===== config.mk =====
export PLATFORM = asap7
export DESIGN_NAME = v_issue_queue
export DESIGN_NICKNAME = d
export VERILOG_FILES = /design/src/rtl/v_pkg.sv /design/src/rtl/v_issue_decode.sv /design/src/rtl/v_issue_queue.sv
export SDC_FILE = /design/constraint.sdc
export NUM_CORES = 1
export LEC_CHECK = 0
export ABC_AREA = 1
export BUFFER_PORTS_ARGS = -buffer_cell BUFx2_ASAP7_75t_R
export CAP_MARGIN = 10
export CELL_PAD_IN_SITES_DETAIL_PLACEMENT = 2
export CELL_PAD_IN_SITES_GLOBAL_PLACEMENT = 2
export CORE_UTILIZATION = 36
export CORNER = TC
export DETAILED_ROUTE_END_ITERATION = 16
export PLACE_DENSITY_LB_ADDON = 0.15
export SKIP_LAST_GASP = 1
export SLEW_MARGIN = 10
export SYNTH_ARGS = -nofsm -noshare
export SYNTH_HDL_FRONTEND = slang
export SYNTH_SLANG_ARGS = --single-unit

===== constraint.sdc =====
# times in ps, capacitances in fF
create_clock -name clk -period 520 [get_ports clk]
set_clock_uncertainty 20 [all_clocks]
set_input_delay 104 -clock clk [delete_from_list [all_inputs] [get_ports clk]]
set_output_delay 104 -clock clk [all_outputs]
set_load 0.5 [all_outputs]

===== src/rtl/v_pkg.sv =====
// ----------------------------------------------------------------------------
// v_pkg -- shared definitions for the vector issue queue.
//   Major opcodes (OPC_*), OP-V funct3 categories (OPI_*/OPM_*), the funct6
//   values this queue decodes, and the functional-unit port indices (FU_*).
//   Also defines the queue entry layout and the issue FSM state type.
// No ports (package).
// ----------------------------------------------------------------------------
package v_pkg;

  // Major opcodes
  localparam logic [6:0] OPC_VEC   = 7'h57;  // OP-V
  localparam logic [6:0] OPC_LTYPE = 7'h07;  // LOAD-FP (vector loads)
  localparam logic [6:0] OPC_STYPE = 7'h27;  // STORE-FP (vector stores)

  // OP-V funct3 categories
  localparam logic [2:0] OPI_VV = 3'b000;
  localparam logic [2:0] OPM_VV = 3'b010;
  localparam logic [2:0] OPI_VI = 3'b011;
  localparam logic [2:0] OPI_VX = 3'b100;
  localparam logic [2:0] OPM_VX = 3'b110;
  localparam logic [2:0] OPC_CFG = 3'b111;  // vsetvli / vsetivli / vsetvl

  // funct6 encodings (OPI group)
  localparam logic [5:0] F6_VADD      = 6'b000000;
  localparam logic [5:0] F6_VSUB      = 6'b000010;
  localparam logic [5:0] F6_VRSUB     = 6'b000011;
  localparam logic [5:0] F6_VMINU     = 6'b000100;
  localparam logic [5:0] F6_VMIN      = 6'b000101;
  localparam logic [5:0] F6_VMAXU     = 6'b000110;
  localparam logic [5:0] F6_VMAX      = 6'b000111;
  localparam logic [5:0] F6_VAND      = 6'b001001;
  localparam logic [5:0] F6_VOR       = 6'b001010;
  localparam logic [5:0] F6_VXOR      = 6'b001011;
  localparam logic [5:0] F6_SLIDEUP   = 6'b001110;
  localparam logic [5:0] F6_SLIDEDOWN = 6'b001111;
  localparam logic [5:0] F6_VMV       = 6'b010111;  // vmv.v.* when vm=1
  localparam logic [5:0] F6_VSLL      = 6'b100101;
  localparam logic [5:0] F6_VSRL      = 6'b101000;
  localparam logic [5:0] F6_VSRA      = 6'b101001;
  // funct6 encodings (OPM group)
  localparam logic [5:0] F6_REDSUM    = 6'b000000;
  localparam logic [5:0] F6_REDMAX    = 6'b000111;
  localparam logic [5:0] F6_VMUL      = 6'b100101;

  // Functional-unit port indices
  localparam int FU_ALU   = 0;
  localparam int FU_MUL   = 1;
  localparam int FU_RED   = 2;
  localparam int FU_SLDU  = 3;
  localparam int FU_LSU   = 4;
  localparam int NUM_FU_C = 5;

  localparam int XLEN_C = 32;

  typedef logic [NUM_FU_C-1:0] fu_sel_t;

  typedef struct packed {
    logic [31:0]       instr;
    logic [XLEN_C-1:0] rs1;
    logic [XLEN_C-1:0] rs2;
  } q_entry_t;

  typedef enum logic [0:0] {
    RUN,
    CFG_WAIT
  } iss_state_t;

  // OPI funct6 values executed by the ALU.
  function automatic logic is_alu_f6(input logic [5:0] f6);
    return f6 inside {F6_VADD, F6_VSUB, F6_VRSUB, F6_VMINU, F6_VMIN, F6_VMAXU,
                      F6_VMAX, F6_VAND, F6_VOR, F6_VXOR, F6_VSLL, F6_VSRL, F6_VSRA};
  endfunction

  // Width field values that select vector (not scalar FP) loads/stores.
  function automatic logic is_vec_width(input logic [2:0] w);
    return w inside {3'b000, 3'b101, 3'b110, 3'b111};
  endfunction

endpackage


===== src/rtl/v_issue_decode.sv =====
// ----------------------------------------------------------------------------
// v_issue_decode -- purely combinational decode of the issue queue head.
// Ports:
//   instr    in   32      head instruction word
//   unit     out  NUM_FU  one-hot target functional unit (0 if none)
//   legal    out  1       instruction is recognised (includes vconfig)
//   is_cfg   out  1       vsetvl* family
//   use_vs1  out  1       reads vs1 (vector-vector forms)
//   use_vs2  out  1       reads vs2 (all OP-V arithmetic)
//   use_vs3  out  1       reads vs3 (store data, instr[11:7])
//   wr_vd    out  1       writes vd
//   vd/vs1/vs2 out 5      register fields of the word
// ----------------------------------------------------------------------------
module v_issue_decode
  import v_pkg::*;
(
  input  logic [31:0] instr,
  output fu_sel_t     unit,
  output logic        legal,
  output logic        is_cfg,
  output logic        use_vs1,
  output logic        use_vs2,
  output logic        use_vs3,
  output logic        wr_vd,
  output logic [4:0]  vd,
  output logic [4:0]  vs1,
  output logic [4:0]  vs2
);

  logic [6:0] opcode;
  logic [2:0] funct3;
  logic [5:0] funct6;
  logic       vm;

  assign opcode = instr[6:0];
  assign vd     = instr[11:7];
  assign funct3 = instr[14:12];
  assign vs1    = instr[19:15];
  assign vs2    = instr[24:20];
  assign vm     = instr[25];
  assign funct6 = instr[31:26];

  always_comb begin
    unit    = '0;
    legal   = 1'b0;
    is_cfg  = 1'b0;
    use_vs1 = 1'b0;
    use_vs2 = 1'b0;
    use_vs3 = 1'b0;
    wr_vd   = 1'b0;
    case (opcode)
      OPC_VEC: begin
        if (funct3 == OPC_CFG) begin
          legal  = 1'b1;
          is_cfg = 1'b1;
        end else if (funct3 inside {OPI_VV, OPI_VX, OPI_VI}) begin
          if (is_alu_f6(funct6))
            unit[FU_ALU] = 1'b1;
          else if ((funct6 inside {F6_SLIDEUP, F6_SLIDEDOWN}) && funct3 != OPI_VV)
            unit[FU_SLDU] = 1'b1;
          else if (funct6 == F6_VMV && vm)
            unit[FU_SLDU] = 1'b1;
        end else if (funct3 inside {OPM_VV, OPM_VX}) begin
          if (funct6 == F6_VMUL)
            unit[FU_MUL] = 1'b1;
          else if (funct3 == OPM_VV && (funct6 inside {F6_REDSUM, F6_REDMAX}))
            unit[FU_RED] = 1'b1;
        end
        if (|unit) begin
          legal   = 1'b1;
          use_vs1 = funct3 inside {OPI_VV, OPM_VV};
          use_vs2 = 1'b1;
          wr_vd   = 1'b1;
        end
      end
      OPC_LTYPE: begin
        if (is_vec_width(funct3)) begin
          unit[FU_LSU] = 1'b1;
          legal        = 1'b1;
          wr_vd        = 1'b1;
        end
      end
      OPC_STYPE: begin
        if (is_vec_width(funct3)) begin
          unit[FU_LSU] = 1'b1;
          legal        = 1'b1;
          use_vs3      = 1'b1;
        end
      end
      default: ;
    endcase
  end

endmodule


===== src/rtl/v_issue_queue.sv =====
// ----------------------------------------------------------------------------
// v_issue_queue -- in-order vector instruction queue with vreg scoreboard.
//   Buffers instructions from the scalar core, decodes the head, checks
//   RAW/WAW hazards against a 32-bit scoreboard and issues at most one
//   instruction per cycle to ALU/MUL/RED/SLDU/LSU over valid/ready.
//   vsetvl* waits for the scoreboard to drain, then retires as a cfg pulse.
// Optional feature: define V_WB_BYPASS_EN to let same-cycle writebacks
//   release hazards (0-cycle wb->issue); otherwise the registered
//   scoreboard alone is checked (1-cycle wb->issue).
// Ports:
//   clk, rst                 clock, async active-high reset
//   in_valid/in_ready        core -> queue handshake (in_ready = !full)
//   in_instr/in_rs1/in_rs2   instruction word and scalar operands
//   iss_valid/iss_ready      one-hot issue request / per-unit accept
//   iss_instr/iss_rs1/iss_rs2 head entry (shared bus)
//   wb_valid/wb_vd           per-unit vreg write completion, unit i at [5i+:5]
//   cfg_valid/cfg_zimm       vconfig retire pulse and instr[30:20]
//   illegal                  pulse when the head is undecodable and dropped
//   count                    queue occupancy
//   busy                     queue non-empty or scoreboard non-zero
// ----------------------------------------------------------------------------
module v_issue_queue
  import v_pkg::*;
#(
  parameter int DEPTH  = 4,
  parameter int NUM_FU = NUM_FU_C,
  parameter int XLEN   = XLEN_C
) (
  input  logic                       clk,
  input  logic                       rst,
  input  logic                       in_valid,
  output logic                       in_ready,
  input  logic [31:0]                in_instr,
  input  logic [XLEN-1:0]            in_rs1,
  input  logic [XLEN-1:0]            in_rs2,
  output logic [NUM_FU-1:0]          iss_valid,
  input  logic [NUM_FU-1:0]          iss_ready,
  output logic [31:0]                iss_instr,
  output logic [XLEN-1:0]            iss_rs1,
  output logic [XLEN-1:0]            iss_rs2,
  input  logic [NUM_FU-1:0]          wb_valid,
  input  logic [5*NUM_FU-1:0]        wb_vd,
  output logic                       cfg_valid,
  output logic [10:0]                cfg_zimm,
  output logic                       illegal,
  output logic [$clog2(DEPTH+1)-1:0] count,
  output logic                       busy
);

  localparam int PTR_W = $clog2(DEPTH);
  localparam int CNT_W = $clog2(DEPTH+1);

  q_entry_t             mem [DEPTH];
  q_entry_t             head;
  logic [PTR_W-1:0]     wr_ptr, rd_ptr;
  logic [31:0]          sb, sb_eff, sb_next, sb_set, wb_mask;
  iss_state_t           state, state_next;
  logic                 head_valid, push, pop, hazard;

  fu_sel_t              dec_unit;
  logic                 dec_legal, dec_is_cfg, dec_use_vs1, dec_use_vs2, dec_use_vs3, dec_wr_vd;
  logic [4:0]           dec_vd, dec_vs1, dec_vs2;

  assign head       = mem[rd_ptr];
  assign head_valid = (count != '0);
  assign in_ready   = (count != CNT_W'(DEPTH));
  assign push       = in_valid && in_ready;
  assign busy       = head_valid || (|sb);

  assign iss_instr = head.instr;
  assign iss_rs1   = head.rs1;
  assign iss_rs2   = head.rs2;
  assign cfg_zimm  = head.instr[30:20];

  v_issue_decode u_decode (
    .instr   (head.instr),
    .unit    (dec_unit),
    .legal   (dec_legal),
    .is_cfg  (dec_is_cfg),
    .use_vs1 (dec_use_vs1),
    .use_vs2 (dec_use_vs2),
    .use_vs3 (dec_use_vs3),
    .wr_vd   (dec_wr_vd),
    .vd      (dec_vd),
    .vs1     (dec_vs1),
    .vs2     (dec_vs2)
  );

  // NOTE: every signal written in an always_comb gets a default first, so no
  // path leaves it unassigned and no latch is inferred.
  always_comb begin
    wb_mask = '0;
    for (int i = 0; i < NUM_FU; i++)
      if (wb_valid[i]) wb_mask[wb_vd[5*i +: 5]] = 1'b1;
  end

`ifdef V_WB_BYPASS_EN
  assign sb_eff = sb & ~wb_mask;
`else
  assign sb_eff = sb;
`endif

  // Store data (vs3) lives in the vd field, so dec_vd serves both checks.
  assign hazard = (dec_use_vs1 && sb_eff[dec_vs1]) ||
                  (dec_use_vs2 && sb_eff[dec_vs2]) ||
                  ((dec_use_vs3 || dec_wr_vd) && sb_eff[dec_vd]);

  always_comb begin
    state_next = state;
    iss_valid  = '0;
    cfg_valid  = 1'b0;
    illegal    = 1'b0;
    pop        = 1'b0;
    sb_set     = '0;
    if (head_valid) begin
      case (state)
        RUN: begin
          if (!dec_legal) begin
            illegal = 1'b1;
            pop     = 1'b1;
          end else if (dec_is_cfg) begin
            state_next = CFG_WAIT;
          end else if (!hazard) begin
            // Request is independent of iss_ready; only the transfer needs it.
            iss_valid = dec_unit;
            if (|(dec_unit & iss_ready)) begin
              pop = 1'b1;
              if (dec_wr_vd) sb_set[dec_vd] = 1'b1;
            end
          end
        end
        CFG_WAIT: begin
          if (sb_eff == '0) begin
            cfg_valid  = 1'b1;
            pop        = 1'b1;
            state_next = RUN;
          end
        end
        default: state_next = RUN;
      endcase
    end
  end

  // An issue set and a writeback clear to the same register: set wins.
  assign sb_next = (sb & ~wb_mask) | sb_set;

  // NOTE: sequential state uses non-blocking assignments so every register
  // samples its inputs from before the edge, independent of statement order.
  always_ff @(posedge clk or posedge rst) begin
    if (rst) begin
      state  <= RUN;
      wr_ptr <= '0;
      rd_ptr <= '0;
      count  <= '0;
      sb     <= '0;
    end else begin
      state <= state_next;
      sb    <= sb_next;
      if (push) wr_ptr <= wr_ptr + PTR_W'(1);
      if (pop)  rd_ptr <= rd_ptr + PTR_W'(1);
      count <= count + CNT_W'(push) - CNT_W'(pop);
    end
  end

  // NOTE: queue storage is deliberately not reset; count and the pointers
  // define which entries are meaningful, so a reset of the array buys nothing.
  always_ff @(posedge clk) begin
    if (push) mem[wr_ptr] <= '{instr: in_instr, rs1: in_rs1, rs2: in_rs2};
  end

endmodule


# After elaboration in Yosys (flattened, before gate mapping)

Memories as Yosys holds them, arrays and structs flattened.
Index checks and enable logic that the tools add are counted.

Magnitude comparators: 14
Add/subtract/negate cells: 4
Bitwise gates (word level): 9
Multiplexer cells: 79
Reductions and logical operators: 33
Equal/unequal tests: 25

Operator list:

| kind                                                                                 | number |
|---|---|
| 32-bit two-way mux                                                                   | 12 |
| 32-bit bitwise OR                                                                    | 5 |
| 5-bit by 6-bit less-than comparator with 1-bit output (second input constant)        | 8 |
| 1-bit two-way mux                                                                    | 44 |
| 32-bit bitwise AND                                                                   | 1 |
| 32-bit logical NOT                                                                   | 1 |
| 32-bit NOT                                                                           | 1 |
| 32-bit OR reduction                                                                  | 1 |
| 1-bit demux with 5-bit select                                                        | 6 |
| 6-bit by 4-bit == test with 1-bit output (second input constant)                     | 5 |
| 5-bit by 1-bit greater-or-equal comparator with 1-bit output (second input constant) | 6 |
| 5-bit two-way mux                                                                    | 5 |
| 6-bit by 3-bit == test with 1-bit output (second input constant)                     | 4 |
| 6-bit == test (second input constant)                                                | 3 |
| 1-bit binary-select mux with 5-bit select                                            | 3 |
| 1-bit logical AND                                                                    | 13 |
| 13-bit nonzero test                                                                  | 1 |
| 3-bit == test (second input constant)                                                | 4 |
| 6-bit by 2-bit == test with 1-bit output (second input constant)                     | 2 |
| 4-bit two-way mux                                                                    | 3 |
| 3-bit nonzero test                                                                   | 3 |
| 1-bit one-hot mux with 2 select lines                                                | 4 |
| 2-bit nonzero test                                                                   | 4 |
| 7-bit by 3-bit == test with 1-bit output (second input constant)                     | 1 |
| 18 further kinds                                                                     | 24 |

Memories: 1
Input bits: 134
Output and inout port bits: 119
RAM bits: 384
Bits in registers: 40
Word-level logic and storage cells: 170

Memory list:

| name | depth | bits a word | read ports | clocked after Yosys merged registers in | wr ports | RTL line            | text |
|---|---|---|---|---|---|---|---|
| mem  | 4     | 96          | 1          | 0                                       | 1        | v_issue_queue.sv:53 | `q_entry_t mem [DEPTH];` |

# Longest topological paths before layout

Gate-level depths: netlist of the first run.
An unclocked memory read counts as a cell.

Depth in word-level cells: 22
Mapped depth: 21
Depth with buffers taken out: 19

# Hierarchy

Synthesis of the first run repeated with hierarchy kept, for this count alone.

Cells, all modules: 2616
Area, all modules: 322.510 um^2

Modules (own cells, without submodules):

| module         | cells each | area each (um^2) | times used | sequential area each (um^2) |
|---|---|---|---|---|
| v_issue_queue  | 2525       | 314.447          | 1          | 127.138 |
| v_issue_decode | 91         | 8.063            | 1          | 0.000 |

# Worst setup path after synthesis of the first run

Ideal clock, no wire load.

Path type: register to output
Start: reg rd_ptr[1]
End: out iss_valid[1]
Buffers on the path: 5
Setup slack: -23.1 ps
Cell stages (with the launch flop): 18
Arrival: 419.1 ps
Required time: 396.0 ps
Cells stage by stage: DFFASRHQNx1 > BUFx12f > BUFx12f > BUFx12f > BUFx6f > NAND2x1 > AOI21x1 > BUFx3 > OAI21x1 > AOI21x1 > OAI21x1 > AOI21x1 > OAI21x1 > NAND2x1 > OAI21x1 > AND3x1 > NAND2x1 > NOR3x1

Cells in the longest elaborated chain, start to end: 21

RTL lines:

| element                                                                       | RTL line                                   | text |
|---|---|---|
| from (decl)                                                                   | v_issue_queue.sv:55                        | `logic [PTR_W-1:0] wr_ptr, rd_ptr;` |
| from (signal assigned)                                                        | v_issue_queue.sv:160                       | `if (pop) rd_ptr <= rd_ptr + PTR_W'(1);` |
| memory read 4 x 96 bit (*)                                                    | n/a                                        |  |
| 6-bit by 3-bit == test with 1-bit output or 6-bit logical NOT (tied branches) | v_pkg.sv:70, v_issue_decode.sv:66          |  |
| 2-bit nonzero test                                                            | v_issue_decode.sv:66                       | `else if (funct3 == OPM_VV && (funct6 inside {F6_REDSUM, F6_REDMAX}))` |
| 1-bit logical AND                                                             | v_issue_decode.sv:66                       |  |
| 1-bit two-way mux                                                             | v_issue_decode.sv:66                       |  |
| 1-bit two-way mux                                                             | v_issue_decode.sv:64                       | `if (funct6 == F6_VMUL)` |
| 2-bit two-way mux                                                             | v_issue_decode.sv:63                       | `end else if (funct3 inside {OPM_VV, OPM_VX}) begin` |
| 2-bit two-way mux                                                             | v_issue_decode.sv:56                       | `end else if (funct3 inside {OPI_VV, OPI_VX, OPI_VI}) begin` |
| [5 not listed]                                                                | n/a                                        |  |
| 1-bit logical OR, or another cell as far along                                | v_issue_queue.sv:106                       | `((dec_use_vs3 \|\| dec_wr_vd) && sb_eff[dec_vd]);` |
| 1-bit logical AND or 1-bit logical OR (tied branches)                         | v_issue_queue.sv:106, v_issue_queue.sv:104 |  |
| 1-bit logical OR                                                              | v_issue_queue.sv:105                       | `(dec_use_vs2 && sb_eff[dec_vs2]) \|\|` |
| 5-bit two-way mux                                                             | v_issue_queue.sv:123                       | `end else if (!hazard) begin` |
| 5-bit two-way mux                                                             | v_issue_queue.sv:121                       | `end else if (dec_is_cfg) begin` |
| 5-bit two-way mux (*)                                                         | v_issue_queue.sv:118                       | `if (!dec_legal) begin` |
| 5-bit two-way mux (*)                                                         | v_issue_queue.sv:116                       | `case (state)` |
| 5-bit two-way mux (*)                                                         | v_issue_queue.sv:115                       | `if (head_valid) begin` |
| to (decl)                                                                     | v_issue_queue.sv:36                        | `output logic [NUM_FU-1:0] iss_valid,` |

Mark *: on every way between the ends. The rest lies on a longest branch, timed or not. The select of a mux whose other input is x is not followed.

# Worst setup path after layout of the first run

Same ends and word-level chain as after synthesis.

==> impl_metrics.ini, run 1 <==
[floorplanning]
dieWidth_um = 32.4
io_pins = 253
dieArea_um2 = 1050
coreArea_um2 = 918
rows = 112
initial_core_util_pct = 36.3
dieHeight_um = 32.4

[critical_path]
rr_startpoint = rd_ptr[1]$_DFFE_PP0P_
arrival_ps = 531
start_kind = register
reg2reg_to = count[1]$_DFF_PP0_
required_ps = 396
r2r_setup_slack_ps = -35
crit_slowest_cell = DFFASRHQNx1
startpoint = rd_ptr[1]$_DFFE_PP0P_
path_cells = BUFx6f -> BUFx6f -> OAI21x1 -> NOR2x1 -> NOR2x2 -> BUFx6f -> NAND2x1 -> AOI21x1 -> OAI21x1 -> NAND2x1 -> NOR2x1 -> NAND3x1 -> OAI21x1 -> AND3x4 -> NAND2x2 -> NOR3x1 -> BUFx2
crit_type = reg2out
reg2regPathDepth = 20
cp_max_fo = 10
cpPeakStageDelay_ps = 65
worstPathBufferInverterCount = 4
end_kind = output port
path_delay_family = simple AND/OR/NAND/NOR gates

[yosys]
synth_top_flop_cell = DFFHQNx1
ys_async_sr_fraction_pct = 9.43
syn_area_per_cell_um2 = 0.127
yosys_register_bits = 424
ys_types = 42
netlist_instances = 2625
synth_warnings = 1
synth_area_leaders = DFFHQNx1, AO21x1, NOR2x1
yosysTopAreaCell = DFFHQNx1
syn_area_um2 = 333
synth.top_cell.area_share_pct = 33.6
synth-seq-area-share_pct = 38.2

[timing]
maxSlewViolCount = 0
post-route-period-util_pct = 126
tightest_slew_ps = 230
setup_ws_ps = -135
min_period_ps = 655
rsz0062_at_grt = true
setup_viol = 55
hold_viol = 0
timing.fmax_mhz = 1530
relSlewSlack_pct = 28.1

[worst_hold_path]
hold_depth = 2
hp-class = in2reg
min_from = in_instr[24]
min_to = mem[2][88]$_DFFE_PP_

[pwr]
ir_drop_uv = 4510
p_per_area_nw_per_um2 = 17500
cellLeakagePower_nw = 318
fin_total_pwr_mw = 6.71

[run_status]
outcome = complete, but fails checks
violations = negative setup slack

[routing]
ant_nets = 0
drt_wl_total_um = 9340
first_iter_violations = 345
route.detailed.drc = 0
routed_via_density = 7.49
vias = 24600
firstDrtPassIters = 4
wl_per_cell_um = 2.84

[cells_and_area]
num-nets-final = 3121
diodes = 0
layout_common_cells = AO21x1, DFFHQNx1, NOR2x1
final_cells = 3289
final_common_cell = AO21x1
syn2layout_area_growth_pct = 15.3
drive_gt1_share_pct = 27.2
fill_cells = 5665
finalInstanceArea_um2 = 384

[cts]
cts_made_buffers = 27
cts_tree = done
path_clk_slew_ps = 22
clock_sinks = 424
clockBufferDepth = 3
htreeDepth = 1
clk_latency_ps = 107
cts_root_buf = BUFx8

[global_route]
grt_usage_pct = 10.4
overflow = 0
grt_pass1_wl_um = 13900
grt_max_degree = 101
grtUsagem2_pct = 24.2
busiest_layer = M2
grt_pass1_vias = 24400
use_m3_pct = 22.0
grtUsagem4_pct = 2.75

[placement]
gp_congestion = 0.592
placed_area_um2 = 364
port_buffers = 252
placedCellCount = 3177
hpwl_um = 6610

[flow_run]
max_cap_violations = 0
[cell usage after synthesis, types with 2 or more instances]
| master | count |
|---|---|
| AND2x2 | 15 |
| AND3x1 | 64 |
| AND4x1 | 7 |
| AND5x1 | 3 |
| AO21x1 | 489 |
| AO221x1 | 19 |
| AO22x1 | 13 |
| AO32x1 | 5 |
| AOI211x1 | 3 |
| AOI21x1 | 78 |
| AOI221x1 | 3 |
| AOI22x1 | 5 |
| BUFx12f | 9 |
| BUFx2 | 154 |
| BUFx3 | 13 |
| BUFx4f | 2 |
| BUFx6f | 7 |
| DFFASRHQNx1 | 40 |
| DFFHQNx1 | 384 |
| INVx1 | 129 |
| INVx2 | 3 |
| NAND2x1 | 315 |
| NAND2x2 | 6 |
| NAND3x1 | 10 |
| NOR2x1 | 351 |
| NOR2x2 | 26 |
| NOR3x1 | 5 |
| OA21x2 | 192 |
| OA22x2 | 5 |
| OAI21x1 | 189 |
| OAI22x1 | 26 |
| OR2x2 | 9 |
| OR3x1 | 26 |
| OR4x1 | 5 |
| XOR2x2 | 8 |
[layout make-up]
class	count	area, µm²	share of cell area (%)
Clock buffer	46	11.7	3.06
Sequential cell	424	127	33.1
Clock inverter	4	0.729	0.190
Timing Repair Buffer	477	43.2	11.3
Multi-Input combinational cell	1881	185	48.1
Tap cell	281	8.19	2.13
Inverter	134	6.23	1.62
Timing Repair inverter	2	0.190	0.0494
Tie cell	40	1.75	0.456
[per-layer routing]
layer / wire, µm / share of wire (%)
M4: 635 / 6.8
M7: 0 / 0
M5: 211 / 2.3
M3: 4630 / 50
M6: 0 / 0
M2: 3860 / 41
[cell families (layout without fill, tap and decap cells)]
family | Yosys count | count (layout) | share of synthesized area [%]
buffers and inverters | 319 | 663 | 6.63
AO/OA/AOI/OAI | 1028 | 1028 | 31.5
flip-flops | 424 | 424 | 38.2
XOR/XNOR | 9 | 9 | 0.438
AND/OR/NAND/NOR | 844 | 844 | 23.2
other | 1 | 40 | 0.0131
[per-stage QoR]
stage | util (%) | TNS, ps | setup WS, ps | hold slack, ps
floorplan | - | -53.2 | -14.0 | 36.1
global placement | 39.6 | -162 | -26.5 | 38.2
detailed placement | 39.6 | -298 | -34.6 | 41.1
CTS | 41.5 | -1127 | -135 | 0.125
global route | 41.8 | -3246 | -160 | 0.0537
finish | 41.8 | -1653 | -135 | 3.37
[state kept, by name, summed over array words and instances, names as in the netlist]
register  count
count         3
mem         384
sb           32
state         1
wr_ptr        2
rd_ptr        2
[how the worst max path moves through the flow]
stage | to | slack [ps] | cells past startpoint
after CTS | iss_valid[1] | -135 | 16
after floorplan | iss_valid[1] | -14 | 18
final | iss_valid[1] | -135 | 17
after detailed placement | iss_valid[1] | -35 | 18
after global placement | iss_valid[1] | -27 | 19
after global routing | iss_valid[1] | -160 | 17
[worst register-to-register path: stages (launching register included)]
cell         delay, ps
DFFASRHQNx1         63
BUFx6f              34
INVx5               19
BUFx3               31
NOR2x1              15
NOR2x1              25
BUFx6f              35
OAI21x1             23
AOI21x1             15
OAI21x1             17
AOI21x1             14
OAI21x1             16
AOI21x1             17
OAI21x1             20
BUFx3               21
BUFx3               18
NAND3x2             14
OAI21x1             35
AND3x1              34
NOR2x1              14
XOR2x2              34
[repair_timing]
action / in CTS / in global routing
gates resized for setup: 40 / 18
setup endpoints to repair: 102 / 110
hold endpoints to repair: 60 / 5
hold buffers: 25 / 5
setup buffers: 11 / 15
cloned: 1 / 4
pin swaps: 16 / 13
[power breakdown]
part           switching [mW]  internal (mW)  leakage [nW]
Clock                   0.367          0.477          18.8
Combinational            1.95           1.84           206
Sequential              0.328           1.76          93.5
Total                    2.64           4.07           318
(Power assumes the default switching activity.)
==> run 2, diff against run 1 <==
Settings changed: TNS_END_PERCENT set to 1.
==> impl_metrics.ini, run 2 (synthesized netlist as in run 1, its figures left out) <==
[pwr]
switching_power_mw = 2.64
power_frac_comb_pct = 57.0
p_per_area_nw_per_um2 = 17400
netSwitchingFraction_pct = 39.7
clkPwrFrac_pct = 11.7
cellLeakagePower_nw = 315
fin_total_pwr_mw = 6.66
ir_drop_uv = 4720
seqPwrFrac_pct = 31.3
p_int_mw = 4.02

[flow_run]
max_cap_violations = 0

[placement]
gp_congestion = 0.592
port_buffers = 252
hpwl_um = 6810

[cts]
cts_root_buf = BUFx8
clk_latency_ps = 103
cts_tree = done
path_clk_slew_ps = 18
clockBufferDepth = 3
clock_sinks = 424
cts_made_buffers = 26
htreeDepth = 1

[critical_path]
crit_type = reg2out
worstPathBufferInverterCount = 4
required_ps = 396
startpoint = rd_ptr[1]$_DFFE_PP0P_
cpPeakStageDelay_ps = 71
reg2regPathDepth = 21
cp-endpoint = iss_valid[1]
reg2reg_to = count[1]$_DFF_PP0_
path_cells = BUFx10 -> INVx11 -> NOR2x1 -> NOR2x1 -> NOR2x2 -> BUFx6f -> NOR2x2 -> AND2x2 -> NOR2x1 -> AOI21x1 -> NOR2x1 -> NAND3x1 -> OAI21x1 -> AND3x4 -> NAND2x2 -> NOR3x1 -> BUFx2
crit_slowest_cell = DFFASRHQNx1
cp_max_fo = 8
rr_startpoint = rd_ptr[1]$_DFFE_PP0P_
end_kind = output port
arrival_ps = 541
start_kind = register
r2r_setup_slack_ps = -56
worst-path-stages = 17
path_delay_family = simple AND/OR/NAND/NOR gates
cp_common_cell = NOR2x1

[timing]
maxSlewViolCount = 0
setup_viol = 107
rsz0062_at_grt = true
timing.fmax_mhz = 1500
setup_ws_ps = -145
post-route-period-util_pct = 128
relSlewSlack_pct = 17.5
hold_viol = 0
fin_setup_tns_ps = -4187
whs_ps = 5.16
min_period_ps = 665
tightest_slew_ps = 264

[floorplanning]
dieHeight_um = 32.4
dieWidth_um = 32.4
coreArea_um2 = 918
io_pins = 253
rows = 112
initial_core_util_pct = 36.3
dieArea_um2 = 1050

[routing]
ant_nets = 0
drt_wl_total_um = 9380
first_iter_violations = 404
routed_via_density = 7.45
wl_per_cell_um = 2.82
firstDrtPassIters = 4
vias = 24700
route.detailed.drc = 0

[cells_and_area]
syn2layout_area_growth_pct = 15.3
final_common_cell = AO21x1
layout_common_cells = AO21x1, DFFHQNx1, NOR2x1
drive_gt1_share_pct = 27.8
diodes = 0
largest_reg_flops = 384
reg.largest.list = mem (384), sb (32), count (3)
num-nets-final = 3153
top_register = mem

[run_status]
outcome = complete, but fails checks
violations = negative setup slack

[worst_hold_path]
hp-class = in2reg

[global_route]
grt_usage_pct = 10.6
grtUsagem4_pct = 2.29
busiest_layer = M2
use_m3_pct = 22.6
grt_pass1_wl_um = 14100
overflow = 0
grt_max_degree = 85
grt_pass1_vias = 24800
grtUsagem2_pct = 24.4
-- run 2: area by class of cell --
class	count	area (µm²)
Clock buffer	40	10.3
Clock inverter	7	1.02
Fill cell	5665	534
Inverter	134	6.15
Multi-Input combinational cell	1881	185
Sequential cell	424	127
Tap cell	281	8.19
Tie cell	40	1.75
Timing Repair Buffer	511	44.4
Timing Repair inverter	1	0.117
-- run 2: metal layers --
layer / vias to the layer above / routed length, µm
M1: 9593 / -
M2: 14000 / 3830
M3: 929 / 4690
M4: 203 / 593
M5: 0 / 263
M6: 0 / 0
M7: - / 0
-- run 2: worst reg2reg max path: cells and delay by family, from the launching register on --
family | cells | stage delay, ps
AND/OR/NAND/NOR | 10 | 200
AO/OA/AOI/OAI | 4 | 83
buffers and inverters | 6 | 147
XOR/XNOR | 1 | 36
flip-flops | 1 | 71
-- run 2: what timing repair did --
item | in CTS | in global routing
hold buffers | 52 | 0
hold endpoints to repair | 128 | 0
endpoints found under the setup margin | 106 | 117
setup buffers | 5 | 9
cloned | 1 | 4
pin swaps | 9 | 21
gates resized for setup | 13 | 21
-- run 2: power by group through the flow --
| stage | Sequential (mW) | Clock (mW) | Combinational (mW) |
|---|---|---|---|
| 2_1_floorplan | 2.08 | 0 | 2.79 |
| 3_3_place_gp | 2.11 | 0 | 3.66 |
| 3_5_place_dp | 2.12 | 0 | 3.72 |
| 4_1_cts | 2.09 | 0.795 | 3.77 |
| 5_1_grt | 2.12 | 0.820 | 4.00 |
| 6_report | 2.09 | 0.780 | 3.80 |
-- run 2: worst min-delay path by stage --
| stage | from | endpoint | slack [ps] | cells past startpoint |
|---|---|---|---|---|
| 2_1_floorplan | state$_DFFE_PP0P_ | state$_DFFE_PP0P_ | 36 | 1 |
| 3_3_place_gp | state$_DFFE_PP0P_ | state$_DFFE_PP0P_ | 39 | 1 |
| 3_5_place_dp | state$_DFFE_PP0P_ | state$_DFFE_PP0P_ | 42 | 1 |
| 4_1_cts | in_rs1[20] | mem[2][52]$_DFFE_PP_ | 0.2 | 2 |
| 5_1_grt | in_rs2[15] | mem[3][15]$_DFFE_PP_ | 0.2 | 2 |
| 6_report | in_rs1[20] | mem[3][52]$_DFFE_PP_ | 5 | 2 |
-- run 2: per-stage QoR --
stage                     cells  instance area [µm²]  utilization, %  setup WS, ps
after global placement     3201                  365            39.8         -34.8
after floorplan            2664                  335               -         -15.6
after global routing       3319                  384            41.8          -172
final                      3319                  384            41.8          -145
after detailed placement   3201                  365            39.8         -46.9
after CTS                  3306                  382            41.6          -149
